### src/rtl/snax_cgra_csr_manager.sv
// snax_cgra_csr_manager: stages core CSR writes and commits them to the CGRA config port on launch
module snax_cgra_csr_manager #(
    parameter int unsigned NumRwCsr     = 1,
    parameter int unsigned NumRoCsr     = 4,
    parameter int unsigned RegAddrWidth = 32,
    parameter int unsigned RegDataWidth = 32
) (
    input  logic                             clk_i,
    input  logic                             rst_i,
    input  logic [RegAddrWidth-1:0]          csr_req_addr_i,
    input  logic [RegDataWidth-1:0]          csr_req_data_i,
    input  logic                             csr_req_write_i,
    input  logic                             csr_req_valid_i,
    output logic                             csr_req_ready_o,
    output logic [RegDataWidth-1:0]          csr_rsp_data_o,
    output logic                             csr_rsp_valid_o,
    input  logic                             csr_rsp_ready_i,
    output logic [NumRwCsr*RegDataWidth-1:0] csr_reg_set_o,
    output logic                             csr_reg_set_valid_o,
    input  logic                             csr_reg_set_ready_i,
    input  logic [NumRoCsr*RegDataWidth-1:0] csr_reg_ro_set_i,
    output logic                             busy_o
);
    localparam logic [RegAddrWidth-1:0] LaunchIdx = RegAddrWidth'(NumRwCsr);
    localparam logic [RegAddrWidth-1:0] CntIdx    = RegAddrWidth'(NumRwCsr + NumRoCsr + 1);

    typedef enum logic {Idle, Commit} state_e;

    state_e                                 state_q, state_d;
    logic [NumRwCsr-1:0][RegDataWidth-1:0]  stage_q, stage_d;
    logic [RegDataWidth-1:0]                cnt_q, cnt_d;
    logic                                   rsp_valid_q, rsp_valid_d;
    logic [RegDataWidth-1:0]                rsp_data_q, rsp_data_d, rd_data;
    logic                                   is_rw, is_launch, rd_fire, wr_fire, launch, handshake;

    assign is_rw     = csr_req_addr_i < RegAddrWidth'(NumRwCsr);
    assign is_launch = csr_req_addr_i == LaunchIdx;
    // Staging and launch writes stall while a commit holds the staging set stable
    assign csr_req_ready_o = csr_req_write_i ? !(state_q == Commit && (is_rw || is_launch))
                                             : (!rsp_valid_q || csr_rsp_ready_i);
    assign rd_fire   = csr_req_valid_i && csr_req_ready_o && !csr_req_write_i;
    assign wr_fire   = csr_req_valid_i && csr_req_ready_o && csr_req_write_i;
    assign launch    = wr_fire && is_launch && csr_req_data_i[0];
    assign handshake = csr_reg_set_valid_o && csr_reg_set_ready_i;

    assign csr_reg_set_o   = stage_q;
    assign csr_rsp_data_o  = rsp_data_q;
    assign csr_rsp_valid_o = rsp_valid_q;

    always_ff @(posedge clk_i) begin
        if (rst_i) state_q <= Idle;
        else       state_q <= state_d;
    end

    always_comb begin
        state_d = state_q == Idle ? (launch ? Commit : Idle) : (handshake ? Idle : Commit);
    end

    always_comb begin
        csr_reg_set_valid_o = state_q == Commit;
        busy_o              = state_q == Commit;
    end

    always_comb begin
        rd_data = '0;
        for (int i = 0; i < NumRwCsr; i++)
            if (csr_req_addr_i == RegAddrWidth'(i)) rd_data = stage_q[i];
        if (is_launch) rd_data = RegDataWidth'(busy_o);
        for (int i = 0; i < NumRoCsr; i++)
            if (csr_req_addr_i == RegAddrWidth'(NumRwCsr + 1 + i))
                rd_data = csr_reg_ro_set_i[i*RegDataWidth +: RegDataWidth];
        if (csr_req_addr_i == CntIdx) rd_data = cnt_q;
    end

    always_comb begin
        stage_d = stage_q;
        for (int i = 0; i < NumRwCsr; i++)
            if (wr_fire && csr_req_addr_i == RegAddrWidth'(i)) stage_d[i] = csr_req_data_i;
        cnt_d       = handshake ? cnt_q + 1'b1 : cnt_q;
        rsp_valid_d = rd_fire || (rsp_valid_q && !csr_rsp_ready_i);
        rsp_data_d  = rd_fire ? rd_data : rsp_data_q;
    end

    always_ff @(posedge clk_i) begin
        if (rst_i) begin
            stage_q     <= '0;
            cnt_q       <= '0;
            rsp_valid_q <= 1'b0;
            rsp_data_q  <= '0;
        end else begin
            stage_q     <= stage_d;
            cnt_q       <= cnt_d;
            rsp_valid_q <= rsp_valid_d;
            rsp_data_q  <= rsp_data_d;
        end
    end
endmodule

### config.mk
export PLATFORM = ihp-sg13g2
export DESIGN_NAME = snax_cgra_csr_manager
export DESIGN_NICKNAME = d
export VERILOG_FILES = /design/src/rtl/snax_cgra_csr_manager.sv
export SDC_FILE = /design/constraint.sdc
export NUM_CORES = 1
export LEC_CHECK = 0
export ABC_AREA = 1
export CAP_MARGIN = 20
export CORE_MARGIN = 17
export CORE_UTILIZATION = 30
export DETAILED_ROUTE_END_ITERATION = 8
export DONT_BUFFER_PORTS = 1
export SYNTH_ARGS = -nofsm -noshare
export SYNTH_HDL_FRONTEND = slang
export SYNTH_SLANG_ARGS = --single-unit
### constraint.sdc
create_clock -name clk_i -period 1.7 [get_ports clk_i]
set_input_delay 0.255 -clock clk_i [delete_from_list [all_inputs] [get_ports clk_i]]
set_output_delay 0.255 -clock clk_i [all_outputs]
set_load 0.01 [all_outputs]
======== Word-level counts from Yosys, hierarchy flattened ========
Cells that the tools add are included.
word-level totals
  input bits .............................. 198
  logic and storage cells ................. 41
  output and inout port bits .............. 68
  register bits after elaboration ......... 98
cells by class
  reductions and logical operators ........ 17
  equality and inequality tests ........... 6
  order comparisons ....................... 1
  mux-type cells .......................... 11
  $add $sub $neg .......................... 1
operator list
  operator                                                                 count
  32-bit two-way mux                                                       7
  32-bit by 3-bit equality test with 1-bit output (second input constant)  3
  32-bit by 2-bit equality test with 1-bit output (second input constant)  2
  32-bit by 1-bit adder with 32-bit output (second input constant)         1
  32-bit by 1-bit equality test with 1-bit output (second input constant)  1
  32-bit zero test                                                         1
  32-bit by 1-bit < comparator with 1-bit output (second input constant)   1
  1-bit logical AND                                                        9
  1-bit zero test                                                          4
  1-bit two-way mux                                                        4
  1-bit logical OR                                                         3

======== Logic depth before layout (Yosys ltp) ========
Gate-level depths: netlist of the first run.
  depth in word-level cells ............... 11
  depth in mapped cells ................... 17
  depth with buffers taken out ............ 14

======== Worst setup path after synthesis of the first run ========
OpenSTA, ideal clock, no wires.
  path kind ............................... input-to-reg
  from .................................... in csr_req_addr_i[27]
  to ...................................... reg stage_q, in the netlist csr_reg_set_o[0]
  buffers on the path ..................... 3
  library setup time ...................... 0.119 ns
  setup slack ............................. 0.170 ns
  stages on the path ...................... 16
  arrival time ............................ 1.411 ns
  data required time ...................... 1.581 ns
  cells stage by stage .................... nor2_1 nand2_1 nor2_1 nand3b_1 nor2_1 inv_1 nor2_2 nand2_1 nand3_1 a21oi_1 buf_4 nand3_1 buf_2 buf_2 nor2b_1 nor2_1
between the ends
  cells in the longest elaborated chain, start to end .. 8
  elaborated cells between the ends (all ways) .. 10
  classes of those cells .................. order compare: 1; eq/ne: 1; mux: 1; reduce/logical: 7
ends and longest elaborated chain
  what                                                                                                               line    text
  from (decl)                                                                                                        10      input logic [RegAddrWidth-1:0] csr_req_addr_i,
  32-bit by 1-bit < comparator with 1-bit output or 32-bit by 1-bit equality test with 1-bit output (tied branches)  36, 37
  1-bit logical OR                                                                                                   39      assign csr_req_ready_o = csr_req_write_i ? !(state_q == Commit && (is_rw || is_launch))
  1-bit logical AND                                                                                                  39
  1-bit zero test                                                                                                    39
  1-bit two-way mux                                                                                                  39
  1-bit logical AND (2 in series)                                                                                    42      assign wr_fire = csr_req_valid_i && csr_req_ready_o && csr_req_write_i;
  1-bit logical AND (*)                                                                                              78      if (wr_fire && csr_req_addr_i == RegAddrWidth'(i)) stage_d[i] = csr_req_data_i;
  to (signal assigned)                                                                                               91      stage_q <= stage_d;
  to (decl)                                                                                                          30      logic [NumRwCsr-1:0][RegDataWidth-1:0] stage_q, stage_d;
Mark *: on every way between the ends. The rest lies on a longest branch, timed or not.
A chain may end at the register's enable or synchronous reset.

======== Final worst setup path of the first run ========
  from .................................... reg state_q, in the netlist busy_o
  to ...................................... reg cnt_q[11]
between the ends
  cells in the longest elaborated chain, start to end .. 1
ends and longest elaborated chain
  what                    line  text
  from (decl)             29    state_e state_q, state_d;
  from (signal assigned)  51    if (rst_i) state_q <= Idle;
  from (signal assigned)  52    else state_q <= state_d;
  1-bit logical AND       44    assign handshake = csr_reg_set_valid_o && csr_reg_set_ready_i;
  to (signal assigned)    92    cnt_q <= cnt_d;
  to (decl)               31    logic [RegDataWidth-1:0] cnt_q, cnt_d;
Every way passes these cells.

==> results of run 1 <==
[power breakdown]
part / internal, W / switching (W) / total [W]
combinational: 0.0000398 / 0.0000944 / 0.000134
sequential: 0.00317 / 0.0000339 / 0.00321
clock: 0.00143 / 0.000749 / 0.00218
total: 0.00465 / 0.000877 / 0.00553
[cells by family after synthesis]
logic type / count (synthesis) / synth area share, %
buffers and inverters: 115 / 6.959
other: 1 / 0.06806
xor gates and xnor gates: 1 / 0.1361
AOI/OAI and AO/OA: 107 / 9.670
and+or+nand+nor: 493 / 38.15
DFF: 98 / 45.02
[registers in the layout (all words and copies together), names as in the netlist]
name	flops
cnt_q	32
csr_reg_set_o	32
csr_rsp_data_o	32
busy_o	1
csr_rsp_valid_o	1
[per-stage QoR]
stage	hold slack, ns	total power, W	cells	worst slack, ns
floorplan	0.2627	0.003334	912	0.1704
global placement	0.2758	0.003364	937	-0.01916
detailed placement	0.2760	0.003366	937	-0.03893
CTS	0.04812	0.005545	968	0.1086
global route	0.04816	0.005662	982	0.008203
finish	0.03198	0.005526	982	0.1409
[what timing repair did]
| item | 4_1_cts | 5_1_grt |
|---|---|---|
| resized for setup | 0 | 8 |
| setup endpoints to repair | 0 | 7 |
| setup buffers | 0 | 14 |
[critical path: stages, from the launching register on]
cell and delay, ns:
dfrbpq_1 0.19, nand2_2 0.08, nor2_2 0.08, nand2_2 0.08, nor3_2 0.16, nand2_2 0.09
buf_1 0.08, buf_1 0.06, buf_1 0.06, buf_1 0.07, buf_1 0.07, buf_1 0.07
buf_1 0.07, buf_1 0.07, buf_1 0.07, inv_1 0.04, nor2_1 0.03, nor3_1 0.07
[synth_stat cells (all sizes together) (2+ instances only)]
library cell	count
o21ai	31
nor2b	6
inv	68
nand2b	28
nor2	125
a21oi	43
nand2	181
nand4	19
buf	47
nor3	100
and2	2
dfrbpq	98
a22oi	32
nand3	26
[how the worst max path moves through the flow]
| stage | endpoint | depth (start not counted) | startpoint | slack (ns) |
|---|---|---|---|---|
| final | cnt_q[11]$_SDFFE_PP0P_ | 17 | busy_o$_SDFF_PP0_ | 0.14 |
| after global routing | cnt_q[11]$_SDFFE_PP0P_ | 17 | cnt_q[2]$_SDFFE_PP0P_ | 0.008 |
| after CTS | cnt_q[22]$_SDFFE_PP0P_ | 14 | cnt_q[6]$_SDFFE_PP0P_ | 0.11 |
| after detailed placement | csr_rsp_data_o[11]$_SDFFE_PP0P_ | 12 | csr_req_addr_i[27] | -0.04 |
| after global placement | csr_rsp_data_o[31]$_SDFFE_PP0P_ | 12 | csr_req_addr_i[27] | -0.02 |
| after floorplan | csr_reg_set_o[0]$_SDFFE_PP0P_ | 16 | csr_req_addr_i[27] | 0.17 |
[routing by layer]
metal   part of all wire (%)  up-vias  wire length (µm)
Metal5                     0        -                 0
Metal4                   4.1        0              1347
Metal3                    48      161             15780
Metal2                    48     2675             15970
Metal1                     -     2987                 -
[area by class of cell]
| type | instances | area, µm² | area share [%] |
|---|---|---|---|
| clock buffer | 17 | 749.3 | 5.880 |
| clock inverter | 14 | 76.20 | 0.5980 |
| inverter | 68 | 372.0 | 2.919 |
| multi-input combinational | 601 | 5129 | 40.25 |
| sequential | 98 | 4810 | 37.74 |
| tie | 98 | 711.2 | 5.581 |
| timing repair buffer | 86 | 896.3 | 7.033 |
==> impl_metrics.yaml, run 1 <==
cts:
  clkLatencyLatePin_ns: 0.30
  hold_buffers: 0
  clk_path_buf_depth: 2
  clockRootBuffer: "buf_8"
  clkTransAtPathRegs_ns: 0.03
  cts_inserted_buffers: 17
  cts_max_level: 4
  cts_tree: "done"
  clock_sinks: 98
global_route:
  grt_busiest_layer: "Metal2"
  metal3_usage_pct: 15.05
  grt_pass1_vias: 5849
  grt_pass1_wl_mm: 47.17
  use_metal4_pct: 0.07093
  antenna_found_initial: 0
  overflow: 0
  grt_max_degree: 62
  metal2_usage_pct: 20.40
  grt_use_total_pct: 8.753
logic_synthesis:
  ys_warn_count: 1
  seq_area_frac_synth_pct: 45.02
  yosys.cell_types.count: 30
  syn_area_per_cell_um2: 13.09
  ys_dominant_reg_cell: "dfrbpq_1"
  synth_top_area_share_pct: 45.02
  netlist_instances: 815
  yosysTopAreaCell: "dfrbpq_1"
  synth_seq_cells: 98
  ys_top_cells_by_area: "dfrbpq_1 45%, nand2_1 12%, nor2_1 8.2%, nor3_1 7.9%, a21oi_1 3.7%"
  syn-cell-area_mm2: 0.01067
finish:
  post-route-util_pct: 36.57
  nFillCells: 2281
  drive_above_1_share_pct: 7.943
  num_antenna_cells: 0
  syn_to_final_growth_pct: 19.50
  design_area_mm2: 0.01274
  mostFrequentLayoutCells: "173 x nand2_1, 120 x nor2_1, 98 x tiehi"
  nets: 1168
  final_common_cell: "nand2_1"
floorplanning:
  io_pins: 266
  core_mm2: 0.03485
  nWellTaps: 0
  start_util_pct: 30.60
  fp.dieArea_mm2: 0.04953
  die_h_um: 222.5
  fp.dieW_um: 222.5
  num_rows: 49
critical_path:
  path_class: "register to register"
  r2r-end: "cnt_q[11]$_SDFFE_PP0P_"
  critPathMaxFanout: 4
  crit_required_ns: 1.87
  r2r_cells: 17
  ff2ff_setup_slack_ns: 0.14
  worstSetupStartpointType: "register"
  r2r_start: "busy_o$_SDFF_PP0_"
  worst_ep_arrival_time_ns: 1.73
  cp-end-kind: "register"
sta:
  post-route-period-util_pct: 91.71
  drv_fanout: 1
  post-route-min-period_ns: 1.559
  fmax_mhz: 641.4
  rsz0062_at_grt: "false"
  skew_ns: 0.008928
  fin_setup_tns_ns: 0
  worstMarginPinSlew_ns: 0.2809
  max-slew-margin-rel_pct: 88.80
  slew_violations: 0
  setup_viol: 0
  final-hold-violation-count: 0
placement:
  port-buffer-count: 0
  place.gp.congestion: 0.5876
  place_hpwl_mm: 28.01
  placed_area_mm2: 0.01179
min_path:
  hold-path-endpoint: "cnt_q[13]$_SDFFE_PP0P_"
  worstHoldPathCells: 1
  min-delay-start: "rst_i"
  hold_class: "primary input to register"
job:
  drv_cap: 0
status:
  outcome: "finished with violations"
  violations: "max-fanout violations"
drt:
  drtIter0Drc: 374
  ant_nets: 0
  viasPerCell: 5.930
  drt-total-wl_mm: 33.10
  drtPass1Iterations: 4
  vias: 5823
  drc_errors: 0
  routedWlPerCell_um: 33.71
pwr:
  vdd_drop_max_mv: 16.73
  cellPowerDensity_mw_per_mm2: 433.6
  leakage_nw: 1432
No activity file was read; power rests on OpenSTA's default activity.
==> inputs of run 2 (changes only) <==
Settings changed: ABC_AREA 1 to not set.
==> impl_metrics.yaml, run 2 <==
logic_synthesis:
  ys_dominant_reg_cell: "dfrbpq_1"
  synthMuxAreaShare_pct: 9.299
  synthXorXnorAreaFrac_pct: 3.466
  seq_area_frac_synth_pct: 44.10
  synth_top_area_share_pct: 44.10
  yosys.cell_types.count: 31
  ys_top_cells_by_area: "dfrbpq_1 44%, mux4_1 6.3%, a221oi_1 4.8%, nor2_1 4.5%, a21oi_1 4.2%"
  syn-cell-area_mm2: 0.01089
  synth_simple_gate_area_share_pct: 21.02
  yosys-top-cells-count: "98 x dfrbpq_1, 68 x nor2_1, 52 x nand2_1"
  synth_comb_area_leader: "simple AND/OR/NAND/NOR gates"
  ys_warn_count: 1
  synth_compound_area_share_pct: 14.74
  synth_seq_cells: 98
  yosysTopAreaCell: "dfrbpq_1"
  netlist_instances: 642
  synth_most_common_cell: "dfrbpq_1"
  syn_area_per_cell_um2: 16.96
cts:
  post-cts-setup-buffers: 0
  clockRootBuffer: "buf_8"
  clkTransAtPathRegs_ns: 0.03
  cts_tree: "done"
  hold_buffers: 0
  cts_inserted_buffers: 17
  clkLatencyLatePin_ns: 0.30
  cts_max_level: 4
  cts_resized: 0
  clock_sinks: 98
  clk_path_buf_depth: 2
sta:
  drv_fanout: 1
  holdWs_ns: 0.01468
  fin_setup_tns_ns: 0
  setup_viol: 0
  skew_ns: 0.003398
  worstMarginPinSlew_ns: 0.3688
  rsz0062_at_grt: "false"
  post-route-min-period_ns: 1.526
  fmax_mhz: 655.3
  slew_violations: 0
  final-hold-violation-count: 0
  post-route-period-util_pct: 89.77
  max-slew-margin-rel_pct: 85.29
critical_path:
  critPathSlowestCell: "nor4_1"
  critPathMaxFanout: 6
  critPathTopFamily: "simple AND/OR/NAND/NOR gates"
  crit_required_ns: 1.87
  timing.critical_path.mode_cell: "nand4_1"
  crit_path_cell_trace: "and4_1 > nand4_1 > buf_1 > nor4_1 > nand4_1 > a21oi_1"
  worstSetupStartpointType: "register"
  worst_ep_arrival_time_ns: 1.70
  cp-end-kind: "register"
  cp.buffers_inverters: 1
  ff2ff_setup_slack_ns: 0.17
  path_class: "register to register"
  cpPeakStageDelay_ns: 0.34
global_route:
  grt_use_total_pct: 7.893
  grt_pass1_wl_mm: 42.84
  antenna_found_initial: 0
  overflow: 0
  grt_pass1_vias: 5073
  grt_max_degree: 91
pwr:
  leakage_nw: 1487
  cellPowerDensity_mw_per_mm2: 461.8
  p_switching_w: 0.0009069
  p_int_w: 0.004703
  combinationalPowerShare_pct: 4.1
  p_clk_share_pct: 39.0
  p_sw_share_pct: 16.16
  vdd_drop_max_mv: 5.925
  p_seq_share_pct: 56.9
min_path:
  hold_class: "primary input to register"
drt:
  wl_metal3_mm: 14.47
  drt-total-wl_mm: 30.32
  wl_metal4_um: 738
  viasPerCell: 6.609
  highest_layer: "Metal5"
  routedWlPerCell_um: 39.74
  drtPass1Iterations: 5
  drtIter0Drc: 289
  drc_errors: 0
  wl_metal2_mm: 14.97
  vias: 5043
  ant_nets: 0
finish:
  mostFrequentLayoutCells: "98 x dfrbpq_1, 98 x tiehi, 68 x nor2_1"
  syn_to_final_growth_pct: 11.62
  num_antenna_cells: 0
  design_area_mm2: 0.01215
  nFillCells: 2276
  nets: 949
  drive_above_1_share_pct: 5.111
floorplanning:
  core_mm2: 0.03521
  start_util_pct: 30.93
  io_pins: 266
  die_h_um: 224.5
  num_rows: 49
  fp.dieW_um: 224.5
  fp.dieArea_mm2: 0.05040
  nWellTaps: 0
status:
  violations: "max-fanout violations"
  outcome: "finished with violations"
placement:
  place_hpwl_mm: 25.06
  placed_area_mm2: 0.01133
  port-buffer-count: 0
  place.gp.congestion: 0.5793
job:
  drv_cap: 0
[run 2: cell types whose count changed in the layout (fill, tap and decap cells not counted), moves of 16 or more]
cell      before  now
mux4_1         0   18
a221oi_1       0   36
inv_1         81   27
nor3_1        92   35
xor2_1         0   16
mux2_1         0   18
nand2_1      173   52
nor2_1       120   68
[run 2: power by group through the flow]
stage / sequential [W] / clock, W / combinational, W
finish: 0.00319 / 0.00219 / 0.000230
global route: 0.00320 / 0.00233 / 0.000263
CTS: 0.00319 / 0.00224 / 0.000234
detailed placement: 0.00322 / 0 / 0.000233
global placement: 0.00322 / 0 / 0.000231
floorplan: 0.00321 / 0 / 0.000213
[run 2: worst reg2reg max path, stage by stage, from the launching register on]
cell and delay (ns):
dfrbpq_1 0.23, and4_1 0.25, nand4_1 0.13, buf_1 0.16
nor4_1 0.34, nand4_1 0.19, a21oi_1 0.10
[run 2: kinds of logic (layout without fill, tap and decap cells)]
kind of cell,Yosys count,count (layout)
multiplexers,36,36
other,1,98
XOR/XNOR,26,26
AO/OA/AOI/OAI,147,147
buffers and inverters,77,101
AND/OR/NAND/NOR,257,257
flip-flops,98,98
[run 2: area by class of cell]
cell class | instances | area (µm²) | share of cell area, %
timing repair buffer | 57 | 460.9 | 3.792
tie | 98 | 711.2 | 5.852
inverter | 13 | 70.76 | 0.5823
clock buffer | 17 | 749.3 | 6.166
multi-input combinational | 466 | 5284 | 43.48
sequential | 98 | 4801 | 39.50
clock inverter | 14 | 76.20 | 0.6271
[run 2: final timing paths]
check / startpoint / to / cells after the start
max: cnt_q[1]$_SDFFE_PP0P_ / cnt_q[26]$_SDFFE_PP0P_ / 6
min: rst_i / csr_reg_set_o[2]$_SDFFE_PP0P_ / 1
max reg2reg: cnt_q[1]$_SDFFE_PP0P_ / cnt_q[26]$_SDFFE_PP0P_ / 6
min reg2reg: cnt_q[28]$_SDFFE_PP0P_ / csr_rsp_data_o[28]$_SDFFE_PP0P_ / 2
[run 2: metrics by stage]
| stage | instances | worst slack (ns) | util, % | total power [W] |
|---|---|---|---|---|
| 2_1_floorplan | 739 | 0.3576 | - | 0.003425 |
| 3_3_place_gp | 732 | 0.1098 | 32.17 | 0.003455 |
| 3_5_place_dp | 732 | 0.1122 | 32.17 | 0.003458 |
| 4_1_cts | 763 | 0.1605 | 34.52 | 0.005667 |
| 5_1_grt | 763 | 0.03460 | 34.52 | 0.005791 |
| 6_report | 763 | 0.1740 | 34.52 | 0.005612 |
[run 2: per-layer routing]
layer,up-vias,global-route usage (%)
Metal1,2560,-
Metal2,2353,18.61
Metal3,128,13.25
Metal4,2,0.1385
Metal5,-,0.1294
